File: src/rtl/lin_evt_pkg.sv
// ============================================================================
// lin_evt_pkg : shared types, status/result codes and PID parity helper
// Rev 1.0
// ============================================================================
`default_nettype none

package lin_evt_pkg;

  typedef enum logic [2:0] {
    S_IDLE      = 3'd0,
    S_EVT_HDR   = 3'd1,
    S_EVT_WAIT  = 3'd2,
    S_RES1_HDR  = 3'd3,
    S_RES1_WAIT = 3'd4,
    S_RES2_HDR  = 3'd5,
    S_RES2_WAIT = 3'd6,
    S_DONE      = 3'd7
  } state_e;

  localparam logic [1:0] c_RSP_OK   = 2'b00;
  localparam logic [1:0] c_RSP_COLL = 2'b01;
  localparam logic [1:0] c_RSP_NONE = 2'b10;

  localparam logic [1:0] c_RES_NONE     = 2'b00;
  localparam logic [1:0] c_RES_SINGLE   = 2'b01;
  localparam logic [1:0] c_RES_RESOLVED = 2'b10;
  localparam logic [1:0] c_RES_ERROR    = 2'b11;

  // Returns {P1,P0} for a 6-bit frame identifier.
  function automatic logic [1:0] pid_parity(input logic [5:0] id);
    return {~(id[1] ^ id[3] ^ id[4] ^ id[5]), id[0] ^ id[1] ^ id[2] ^ id[4]};
  endfunction

endpackage

`default_nettype wire

File: src/rtl/lin_pid_check.sv
// ============================================================================
// lin_pid_check : validates a publisher PID against the two associated frames
// Rev 1.0
// ============================================================================
`default_nettype none

module lin_pid_check
  import lin_evt_pkg::*;
#(
  parameter logic [5:0] UNCOND_FRAME1 = 6'h25,
  parameter logic [5:0] UNCOND_FRAME2 = 6'h26
) (
  input  logic [7:0] byte0_i,
  output logic       pid_ok_o,
  output logic [5:0] id_o
);

  logic w_par_ok;
  logic w_id_ok;

  assign id_o     = byte0_i[5:0];
  assign w_par_ok = (byte0_i[7:6] == pid_parity(byte0_i[5:0]));
  assign w_id_ok  = (byte0_i[5:0] == UNCOND_FRAME1) || (byte0_i[5:0] == UNCOND_FRAME2);
  assign pid_ok_o = w_par_ok && w_id_ok;

endmodule

`default_nettype wire

File: src/rtl/lin_evt_frame_master.sv
// ============================================================================
// lin_evt_frame_master : master handler for one event-triggered frame slot
// Rev 1.0
// ============================================================================
`default_nettype none

module lin_evt_frame_master
  import lin_evt_pkg::*;
#(
  parameter logic [5:0] EVT_FRAME_ID  = 6'h10,
  parameter logic [5:0] UNCOND_FRAME1 = 6'h25,
  parameter logic [5:0] UNCOND_FRAME2 = 6'h26,
  parameter int         TIMEOUT_CYC   = 1024
) (
  input  logic       clk_i,
  input  logic       reset_i,
  input  logic       evt_start_i,
  output logic       hdr_req_o,
  output logic [5:0] hdr_id_o,
  input  logic       hdr_ack_i,
  input  logic       rsp_valid_i,
  input  logic [1:0] rsp_status_i,
  input  logic [7:0] rsp_byte0_i,
  output logic       busy_o,
  output logic       done_o,
  output logic [1:0] result_o,
  output logic [5:0] src_id_o,
  output logic [1:0] resolved_mask_o,
  output logic [7:0] collision_cnt_o
);

  localparam int              TW         = (TIMEOUT_CYC > 1) ? $clog2(TIMEOUT_CYC) : 1;
  localparam logic [TW-1:0]   c_TMO_LAST = TW'(TIMEOUT_CYC - 1);

  state_e        state_q;
  logic [TW-1:0] tmo_q;
  logic          hdr_req_q, busy_q, done_q;
  logic [5:0]    hdr_id_q, src_id_q;
  logic [1:0]    result_q, mask_q;
  logic [7:0]    coll_cnt_q;

  logic          w_pid_ok;
  logic [5:0]    w_pid_id;
  logic          w_rsp;
  logic [1:0]    w_status;
  logic          w_ok;

  lin_pid_check #(
    .UNCOND_FRAME1(UNCOND_FRAME1),
    .UNCOND_FRAME2(UNCOND_FRAME2)
  ) u_pid_check (
    .byte0_i (rsp_byte0_i),
    .pid_ok_o(w_pid_ok),
    .id_o    (w_pid_id)
  );

  // An expired wait is handled exactly like a "no response" status.
  assign w_rsp    = rsp_valid_i || (tmo_q == c_TMO_LAST);
  assign w_status = rsp_valid_i ? rsp_status_i : c_RSP_NONE;
  assign w_ok     = (w_status == c_RSP_OK);

  always_ff @(posedge clk_i) begin
    if (reset_i) begin
      state_q    <= S_IDLE;
      tmo_q      <= '0;
      hdr_req_q  <= 1'b0;
      hdr_id_q   <= 6'd0;
      busy_q     <= 1'b0;
      done_q     <= 1'b0;
      result_q   <= c_RES_NONE;
      src_id_q   <= 6'd0;
      mask_q     <= 2'b00;
      coll_cnt_q <= 8'd0;
    end else begin
      done_q <= 1'b0;
      unique case (state_q)
        S_IDLE: begin
          if (evt_start_i) begin
            state_q   <= S_EVT_HDR;
            hdr_req_q <= 1'b1;
            hdr_id_q  <= EVT_FRAME_ID;
            busy_q    <= 1'b1;
            result_q  <= c_RES_NONE;
            src_id_q  <= 6'd0;
            mask_q    <= 2'b00;
          end
        end
        S_EVT_HDR, S_RES1_HDR, S_RES2_HDR: begin
          tmo_q <= '0;
          if (hdr_ack_i) begin
            hdr_req_q <= 1'b0;
            hdr_id_q  <= 6'd0;
            state_q   <= (state_q == S_EVT_HDR)  ? S_EVT_WAIT  :
                         (state_q == S_RES1_HDR) ? S_RES1_WAIT : S_RES2_WAIT;
          end
        end
        S_EVT_WAIT: begin
          tmo_q <= tmo_q + 1'b1;
          if (w_rsp) begin
            if (w_status == c_RSP_COLL) begin
              if (coll_cnt_q != 8'hFF) coll_cnt_q <= coll_cnt_q + 8'd1;
              state_q   <= S_RES1_HDR;
              hdr_req_q <= 1'b1;
              hdr_id_q  <= UNCOND_FRAME1;
            end else begin
              state_q <= S_DONE;
              done_q  <= 1'b1;
              if (!w_ok) begin
                result_q <= c_RES_NONE;
              end else if (w_pid_ok) begin
                result_q <= c_RES_SINGLE;
                src_id_q <= w_pid_id;
              end else begin
                result_q <= c_RES_ERROR;
              end
            end
          end
        end
        S_RES1_WAIT: begin
          tmo_q <= tmo_q + 1'b1;
          if (w_rsp) begin
            mask_q[0] <= w_ok;
            state_q   <= S_RES2_HDR;
            hdr_req_q <= 1'b1;
            hdr_id_q  <= UNCOND_FRAME2;
          end
        end
        S_RES2_WAIT: begin
          tmo_q <= tmo_q + 1'b1;
          if (w_rsp) begin
            mask_q[1] <= w_ok;
            result_q  <= (w_ok || mask_q[0]) ? c_RES_RESOLVED : c_RES_ERROR;
            state_q   <= S_DONE;
            done_q    <= 1'b1;
          end
        end
        S_DONE: begin
          state_q <= S_IDLE;
          busy_q  <= 1'b0;
        end
        default: state_q <= S_IDLE;
      endcase
    end
  end

  assign hdr_req_o       = hdr_req_q;
  assign hdr_id_o        = hdr_id_q;
  assign busy_o          = busy_q;
  assign done_o          = done_q;
  assign result_o        = result_q;
  assign src_id_o        = src_id_q;
  assign resolved_mask_o = mask_q;
  assign collision_cnt_o = coll_cnt_q;

endmodule

`default_nettype wire

File: config.mk
export PLATFORM = asap7
export DESIGN_NAME = lin_evt_frame_master
export DESIGN_NICKNAME = d
export VERILOG_FILES = /design/src/rtl/lin_evt_pkg.sv /design/src/rtl/lin_pid_check.sv /design/src/rtl/lin_evt_frame_master.sv
export SDC_FILE = /design/constraint.sdc
export NUM_CORES = 1
export LEC_CHECK = 0
export BUFFER_PORTS_ARGS = -buffer_cell BUFx2_ASAP7_75t_R
export CORE_AREA = 2 2 12 9.2
export CORNER = TC
export CTS_CLUSTER_SIZE = 8
export DETAILED_ROUTE_END_ITERATION = 10
export DIE_AREA = 0 0 14 11.2
export PLACE_DENSITY = 0.67
export RECOVER_POWER = 100
export SYNTH_ARGS = -nofsm -noshare
export SYNTH_HDL_FRONTEND = slang
export SYNTH_HIERARCHICAL = 1
export SYNTH_MINIMUM_KEEP_SIZE = 0
export SYNTH_SLANG_ARGS = --single-unit
File: constraint.sdc
# times in ps, capacitances in fF
create_clock -name clk_i -period 670 [get_ports clk_i]
set_input_delay 67 -clock clk_i [delete_from_list [all_inputs] [get_ports clk_i]]
set_output_delay 67 -clock clk_i [all_outputs]
set_load 2 [all_outputs]
==> out/metrics.yaml, run 1 <==
synth_area_leaders: "DFFHQNx1, AND3x1, OA21x2"
portBuffers: 40
clk_pin_slew_ps: 31
grt_overflow: 0
via_per_inst: 6.56
min_path_type: "in2reg"
cp-end-kind: "register"
io_pins: 42
ant_nets: 0
fin_crit_sh_pct: 55.6
drc: 0
r2r_start: "state_q[1]"
avgSynthCellArea_sq_um: 0.119
fin_skew_ps: 4.37
hold_viol: 0
grt_pass1_wl_um: 971
r2r_end: "src_id_o[0]"
r2r_cells: 5
die_w_um: 14
wl_um: 602
route.m4.wl_um: 54
syn_nets: 272
yosys_warnings: 33
final_layout_size_suffix_gt1_share_pct: 32.2
rsz0062_at_grt: "no"
status: "complete, no violations"
wl_per_cell_um: 1.80
worst-r2r-setup-slack_ps: 297
final_nets: 299
diodes: 0
ir_drop_v: 0.00302
coreArea_sq_um: 69.8
timing.critical_path.from: "state_q[1]"
max_freq_mhz: 2680
m3_length_um: 251
p_leak_nw: 29.8
crit_type: "reg2reg"
cp-start-kind: "register"
syn_to_final_growth_pct: 10.5
synth_top_area_share_pct: 36.2
synth_cells: 257
ys_ff_latch: 38
cap_viol_max_count: 0
maxSlewViolCount: 0
crit_required_ps: 711
cp_max_fo: 13
worst_pin_slew_ps: 169
clockBufferDepth: 2
root_buffer: "BUFx2"
vias: 2198
max-slew-margin-rel_pct: 47.2
p_per_area_nw_per_um2: 7200
drtIter0Drc: 72
grt_max_degree: 26
cts.sinks: 38
crit_end: "src_id_o[0]"
holdCritStartpoint: "reset_i"
wl_m2_um: 264
clk_latency_ps: 52
cts_tree: "built"
gp_congestion: 0.579
worstHoldPathCells: 2
hpwlAfterDp_um: 464
finalSetupViolCount: 0
cts_setup_buffers: 0
grt_pass1_vias: 2000
rows: 26
finalPower_mw: 0.243
grt_util_m4_pct: 1.84
netlist_area_sq_um: 30.6
cp.arrival_ps: 413
min_period_ps: 373
yosysUniqueCellTypes: 31
die_h_um: 11.2
m2_usage_pct: 11.5
cts_htree_levels: 2
fin_setup_tns_ps: 0
die-area_sq_um: 157
ctsHoldBuffers: 0
ys_seq_area_share_pct: 36.2
use_m3_pct: 7.88
dr.pass1.iters: 3
grt_usage_pct: 4.75
synth_top_area_cell: "DFFHQNx1"
start_util_pct: 43.9
numCtsBuffers: 5
cts_resized: 0
busiest_layer: "M2"
[worst min-delay path by stage]
stage and endpoint:
2_1_floorplan result_o[0], 3_3_place_gp result_o[0], 3_5_place_dp result_o[0], 4_1_cts state_q[0], 5_1_grt state_q[0], 6_report state_q[0]
[critical path, cell delays in order (launching register included)]
cell	delay (ps)
DFFHQNx1	96
INVx1	53
AND3x1	72
AO32x1	80
AND3x1	36
OA21x2	22
[stage by stage]
stage          utilization [%]  cell area, sq um  worst slack [ps]  hold WS, ps  cells
3_3_place_gp              47.8              33.3               308         58.9    329
2_1_floorplan                -              30.6               382         56.6    257
3_5_place_dp              47.8              33.3               300         61.0    329
5_1_grt                   48.5              33.8               281         42.2    335
6_report                  48.5              33.8               297         42.2    335
4_1_cts                   48.5              33.8               298         42.0    335
[registers in the layout (all words and copies together) (netlist names)]
signal / count
state_q: 3
hdr_req_o: 1
collision_cnt_o: 8
resolved_mask_o: 2
busy_o: 1
done_o: 1
tmo_q: 10
hdr_id_o: 4
src_id_o: 6
result_o: 2
[cells in the mapped netlist]
| library cell | instances |
|---|---|
| AND2x2 | 10 |
| AND3x1 | 25 |
| AND4x1 | 3 |
| AND5x1 | 3 |
| AO21x1 | 10 |
| AO21x2 | 1 |
| AO22x1 | 1 |
| AO32x1 | 2 |
| AO33x2 | 1 |
| AOI211x1 | 2 |
| AOI21x1 | 7 |
| BUFx2 | 16 |
| BUFx3 | 1 |
| BUFx6f | 3 |
| DFFHQNx1 | 38 |
| INVx1 | 39 |
| INVx2 | 1 |
| NAND2x1 | 12 |
| NAND3x1 | 1 |
| NOR2x1 | 16 |
| NOR3x1 | 1 |
| OA211x2 | 5 |
| OA21x2 | 20 |
| OAI21x1 | 6 |
| OR2x2 | 1 |
| OR3x1 | 13 |
| OR4x1 | 6 |
| OR5x1 | 5 |
| TIELOx1 | 1 |
| XNOR2x2 | 4 |
| XOR2x2 | 3 |
[placed cells by master (no fill, tap or decap), drive strengths merged, types with 3 or more instances in the layout]
cell type / synthesis / final
AOI21: 7 / 7
OA21: 20 / 20
OR4: 6 / 6
OR3: 13 / 13
AO21: 11 / 11
OAI21: 6 / 6
XNOR2: 4 / 4
NOR2: 16 / 16
AND3: 25 / 25
INV: 40 / 40
NAND2: 12 / 12
XOR2: 3 / 3
OR5: 5 / 5
DFFHQN: 38 / 38
AND4: 3 / 3
OA211: 5 / 5
AND2: 10 / 10
AND5: 3 / 3
BUF: 20 / 46
[report_power, final]
group / leakage (nW) / total (mW) / internal, mW / switching, mW
combinational: 20.9 / 0.109 / 0.0521 / 0.0571
sequential: 8.39 / 0.104 / 0.0866 / 0.0171
clock: 0.477 / 0.0305 / 0.0104 / 0.0201
[logic make-up (layout without fill, tap and decap cells)]
kind of cell              after synthesis  in the layout  synth area share [%]
AOI/OAI and AO/OA                      55             55                  19.5
xor gates and xnor gates                7              7                  3.67
buffers and inverters                  60             86                  11.3
DFF                                    38             38                  36.2
other                                   1              1                 0.143
and+or+nand+nor                        96             96                  29.1
[layer usage]
| metal | share of wire (%) | up-vias |
|---|---|---|
| M1 | - | 912 |
| M2 | 44 | 1130 |
| M3 | 42 | 125 |
| M4 | 9.0 | 31 |
| M5 | 5.1 | 0 |
| M6 | 0 | 0 |
| M7 | 0 | - |
[cell type report]
| cell class | instances | area [sq um] |
|---|---|---|
| clock buffers | 6 | 0.481 |
| well taps | 52 | 1.52 |
| fillers | 399 | 36.0 |
| multi-input cells | 158 | 16.0 |
| repair buffers | 40 | 2.92 |
| inverters | 40 | 1.75 |
| flip-flops and latches | 38 | 11.1 |
| tie cells | 1 | 0.0437 |
(Power assumes the default switching activity.)
==> run 2: changes to the inputs <==
- PLACE_DENSITY: 0.67 -> 0.69
- clock period: 670 -> 330 ps (I/O delays scaled with it)
==> out/metrics.yaml, run 2 (synthesized netlist as in run 1, its figures left out) <==
cts_resized: 0  # unchanged
final_common_cell: "BUFx2"
dp.cells: 336  # +2.1%
wl_m2_um: 266  # +0.76%
vias: 2251  # +2.4%
start_util_pct: 43.9  # unchanged
ctsHoldBuffers: 0  # unchanged
hpwlAfterDp_um: 475  # +2.3%
m3_length_um: 257  # +2.4%
final_cell_mix: "BUFx2, INVx1, DFFHQNx1"
status: "complete, no violations"
min_period_ps: 304  # -68.3 ps
grt_max_degree: 18  # -31%
grt_pass1_wl_um: 959  # -1.2%
cts_htree_levels: 2  # unchanged
worst-r2r-setup-slack_ps: 26  # -272 ps
crit_end: "tmo_q[7]"
final_nets: 306  # +2.3%
rsz0062_at_grt: "no"
finalSetupViolCount: 0  # unchanged
cts_tree: "built"
fin_crit_sh_pct: 92.2  # +37 points
r2r_end: "tmo_q[7]"
p_per_area_nw_per_um2: 14600  # +100%
worst_path_largest_cell_delay_ps: 58  # -38 ps
p_int_mw: 0.308  # +110%
clk_latency_ps: 53  # about the same
maxSlewViolCount: 0  # unchanged
min_path_type: "in2reg"
hold_viol: 0  # unchanged
clockBufferDepth: 2  # unchanged
power_frac_comb_pct: 48.7  # +3.8 points
drtIter0Drc: 47  # -35%
top_layer: "M5"
die_w_um: 14  # unchanged
largest-register: "tmo_q"
largest_register_ffs: 10  # unchanged
cts.sinks: 38  # unchanged
p_switching_mw: 0.195  # +110%
ir_drop_v: 0.00637  # +110%
grt_pass1_vias: 2010  # +0.50%
cap_viol_max_count: 0  # unchanged
wl_per_cell_um: 1.77  # -1.6%
dr.pass1.iters: 2  # -1
timing.critical_path.buf_inv: 2  # +1
r2r_start: "state_q[1]"
syn_to_final_growth_pct: 12.3
fin_util_pct: 49.3  # +0.82 points
switching_share_pct: 38.7  # about the same
cp_num_cells: 7  # +2
p_clk_share_pct: 12.5  # about the same
r2r_cells: 7  # +2
cp_top_family: "simple AND/OR/NAND/NOR gates"
max-slew-margin-rel_pct: 67.6  # +20 points
dp_slack_ps: 31.1  # -269 ps
crit_required_ps: 371  # -340 ps
cts_setup_buffers: 0  # unchanged
die-area_sq_um: 157  # unchanged
via_per_inst: 6.58  # +0.32%
cp.arrival_ps: 345  # -68 ps
diodes: 0  # unchanged
gp_congestion: 0.580  # +0.10%
route.m4.wl_um: 56  # +3.7%
pwr-share-seq_pct: 38.8  # -3.8 points
grt_usage_pct: 4.64  # -0.10 points
root_buffer: "BUFx2"
cp-end-kind: "register"
portBuffers: 40  # unchanged
cp_max_fo: 12  # -1
layout_setup_ws_ps: 25.7  # -272 ps
clk_pin_slew_ps: 35  # +3 ps
crit_type: "reg2reg"
worst_pin_slew_ps: 104  # -65.6 ps
die_h_um: 11.2  # unchanged
coreArea_sq_um: 69.8  # unchanged
ant_nets: 0  # unchanged
cp-start-kind: "register"
wl_um: 605  # +0.50%
fin_setup_tns_ps: 0  # unchanged
final_layout_size_suffix_gt1_share_pct: 33.8  # +1.6 points
numCtsBuffers: 5  # unchanged
rows: 26  # unchanged
timing.critical_path.from: "state_q[1]"
crit_chain: "BUFx2, AND3x1, OR3x1, BUFx2, OR4x1, NAND2x1, AND3x1"
crit_slowest_cell: "DFFHQNx1"
fin_skew_ps: 5.03  # +0.658 ps
io_pins: 42  # unchanged
fin_cells: 342  # +2.1%
whs_ps: 9.12  # -33.1 ps
grt_overflow: 0  # unchanged
drc: 0  # unchanged
max_freq_mhz: 3290  # +22%
p_leak_nw: 30.7  # +3.2%
-- run 2: changes by cell type in the layout (fill, tap and decap cells not counted) --
cell,previous run,this run
BUFx2,45,48
BUFx3,0,4
-- run 2: power by group through the flow --
| stage | clock network [mW] | logic [mW] | registers, mW |
|---|---|---|---|
| floorplan | 0 | 0.229 | 0.198 |
| global placement | 0 | 0.245 | 0.202 |
| detailed placement | 0 | 0.246 | 0.202 |
| CTS | 0.0639 | 0.247 | 0.196 |
| global route | 0.0686 | 0.257 | 0.197 |
| finish | 0.0629 | 0.245 | 0.195 |
-- run 2: routing by layer --
layer,vias to the layer above,global-route usage (%)
M7,-,0
M2,1179,11.3
M5,0,1.60
M3,116,8.06
M6,0,0
M1,926,-
M4,30,1.79
-- run 2: per-stage QoR --
stage / power, mW / cell area (sq um)
5_1_grt: 0.523 / 34.4
4_1_cts: 0.507 / 34.4
2_1_floorplan: 0.427 / 30.6
3_3_place_gp: 0.447 / 33.9
6_report: 0.503 / 34.4
3_5_place_dp: 0.449 / 33.9
-- run 2: how the worst min path moves through the flow --
stage / startpoint / to / slack, ps / cells past startpoint
after floorplan: evt_start_i / hdr_id_o[4] / 45 / 2
after global placement: result_o[0] / result_o[0] / 59 / 1
after detailed placement: result_o[0] / result_o[0] / 59 / 1
after CTS: reset_i / hdr_id_o[1] / 9 / 2
after global routing: reset_i / hdr_id_o[1] / 7 / 2
final: reset_i / result_o[0] / 9 / 2
-- run 2: layout make-up --
type	count	area (sq um)
inverters	40	1.75
repair buffers	47	3.48
flip-flops and latches	38	11.1
tie cells	1	0.0437
fillers	369	35.4
clock buffers	6	0.481
multi-input cells	158	16.0
well taps	52	1.52
==> run 3: changes to the inputs <==
- ABC_AREA: not set -> 1
- CORE_AREA: 2 2 12 9.2 -> 2 2 12.5 9.6
- DIE_AREA: 0 0 14 11.2 -> 0 0 14.5 11.6
==> out/metrics.yaml, run 3 <==
status: "complete, no violations"
avgSynthCellArea_sq_um: 0.116  # -2.3%
min_path_type: "in2reg"
switching_share_pct: 43.3  # +4.6 points
cts_setup_buffers: 0  # unchanged
largest-register: "tmo_q"
vias: 2290  # +1.7%
p_leak_nw: 32.5  # +5.8%
cp.arrival_ps: 353  # +8 ps
cp-end-kind: "register"
fin_util_pct: 50.9  # +1.6 points
p_per_area_nw_per_um2: 15000  # +2.8%
yosys_warnings: 33  # unchanged
ys_seq_area_share_pct: 32.6  # -3.6 points
root_buffer: "BUFx2"
grt_pass1_vias: 2125  # +5.7%
cp-start-kind: "register"
cts_tree: "built"
timing.critical_path.buf_inv: 4  # +2
synth_cells: 292  # +14%
worst_pin_slew_ps: 110  # +6.53 ps
final_layout_size_suffix_gt1_share_pct: 25.5  # -8.3 points
drc: 0  # unchanged
clockBufferDepth: 2  # unchanged
r2r_cells: 9  # +2
clk_latency_ps: 55  # +2 ps
drtIter0Drc: 56  # +19%
syn_to_final_growth_pct: 14.0
hold_viol: 0  # unchanged
netlist_area_sq_um: 33.9  # +11%
ant_nets: 0  # unchanged
syn_nets: 307  # +13%
wl_um: 603  # -0.33%
die-area_sq_um: 168  # +7.3%
final_nets: 343  # +12%
dp.cells: 375  # +12%
final_cell_mix: "INVx1, BUFx2, DFFHQNx1"
min_period_ps: 309  # +4.59 ps
finalSetupViolCount: 0  # unchanged
maxSlewViolCount: 0  # unchanged
hpwlAfterDp_um: 495  # +4.2%
ctsHoldBuffers: 0  # unchanged
synth_area_leaders: "DFFHQNx1, AOI21x1, NOR2x1"
final_common_cell: "INVx1"
fin_cells: 383  # +12%
fin_setup_tns_ps: 0  # unchanged
cap_viol_max_count: 0  # unchanged
cp_top_family: "buffers and inverters"
rsz0062_at_grt: "no"
synthTopCellsByCount: "INVx1, DFFHQNx1, NOR2x1"
largest_register_ffs: 10  # unchanged
numCtsBuffers: 5  # unchanged
start_util_pct: 44.7  # +0.82 points
crit_chain: "INVx2, NAND3x1, INVx3, AND2x2, INVx1, AOI21x1, INVx2, OA21x2, NOR2x1"
grt_max_degree: 22  # +4
whs_ps: 15.7  # +6.55 ps
grt_overflow: 0  # unchanged
cts_htree_levels: 2  # unchanged
gp_congestion: 0.560  # -3.4%
coreArea_sq_um: 76.0  # +8.9%
clk_pin_slew_ps: 40  # +5 ps
die_w_um: 14.5  # +3.6%
max-slew-margin-rel_pct: 65.6  # -2.0 points
grt_pass1_wl_um: 1010  # +5.4%
yosysUniqueCellTypes: 28  # -9.7%
pwr-share-seq_pct: 31.7  # -7.1 points
cp_num_cells: 9  # +2
cp_max_fo: 10  # -2
cp_common_cell: "INVx2"
grt_usage_pct: 4.51  # -0.13 points
finalPower_mw: 0.582  # +16%
max_freq_mhz: 3240  # -1.5%
power_frac_comb_pct: 46.6  # -2.1 points
dr.pass1.iters: 4  # +2
diodes: 0  # unchanged
p_switching_mw: 0.252  # +30%
rows: 27  # +3.8%
worst_path_largest_cell_delay_ps: 80  # +22 ps
fin_crit_sh_pct: 93.6  # +1.4 points
p_clk_share_pct: 21.8  # +9.3 points
crit_required_ps: 375  # +4 ps
synth_ff_type: "DFFHQNx1"
ir_drop_v: 0.00611  # -4.0%
synth_most_common_cell: "INVx1"
fin_skew_ps: 5.56  # +0.534 ps
crit_type: "reg2reg"
wl_per_cell_um: 1.57  # -11%
ys_ff_latch: 38  # unchanged
cts.sinks: 38  # unchanged
portBuffers: 40  # unchanged
via_per_inst: 5.98  # -9.2%
crit_slowest_cell: "DFFHQNx1"
worstHoldPathCells: 4  # +2
synth_top_area_cell: "DFFHQNx1"
p_int_mw: 0.330  # +7.0%
cts_resized: 0  # unchanged
die_h_um: 11.6  # +3.6%
synthArstFlopShare_pct: 0  # unchanged
synth_top_area_share_pct: 32.6  # -3.6 points
io_pins: 42  # unchanged
run 3: power by group through the flow:
stage	Combinational, mW	Clock (mW)	Sequential, mW
floorplan	0.250	0	0.187
global placement	0.273	0	0.193
detailed placement	0.274	0	0.193
CTS	0.274	0.129	0.187
global route	0.286	0.132	0.185
finish	0.271	0.127	0.184
run 3: through the flow:
| stage | cell area, sq um | worst slack (ps) |
|---|---|---|
| after floorplan | 33.9 | 56.5 |
| after global placement | 37.6 | 32.2 |
| after detailed placement | 37.6 | 34.8 |
| after CTS | 38.9 | 29.7 |
| after global routing | 38.7 | 12.2 |
| final | 38.7 | 21.1 |
run 3: worst min-delay path, cell delays in order:
cell and delay, ps:
BUFx2 16, AND2x2 19, NAND2x1 12, AOI21x1 9
run 3: cell type report:
| type | count | area (sq um) |
|---|---|---|
| inverter | 62 | 2.83 |
| clock buffer | 7 | 1.24 |
| tie | 1 | 0.0437 |
| fill | 418 | 37.3 |
| multi-input combinational | 178 | 18.7 |
| sequential | 38 | 11.1 |
| timing repair buffer | 42 | 3.09 |
| clock inverter | 1 | 0.0729 |
| tap | 54 | 1.57 |
run 3: kinds of logic after synthesis:
logic type / count (synthesis) / share of synthesized area, %
simple gates: 105 / 31.3
buf+inv: 75 / 11.4
compound gates: 73 / 24.5
flops: 38 / 32.6
other cells: 1 / 0.129
run 3: per-layer routing:
metal | up-vias | track usage (%) | wire, um
M7 | - | 0 | 0
M6 | 0 | 0 | 0
M5 | 0 | 1.25 | 23
M4 | 30 | 1.99 | 53
M3 | 109 | 7.72 | 252
M2 | 1175 | 11.1 | 273
M1 | 976 | - | -
run 3: worst paths after layout:
path             startpoint                  to  slack [ps]
max              state_q[1]  collision_cnt_o[1]          21
max reg2reg      state_q[1]  collision_cnt_o[1]          21
min          rsp_byte0_i[5]         src_id_o[5]          16
min reg2reg        tmo_q[1]            tmo_q[1]          52
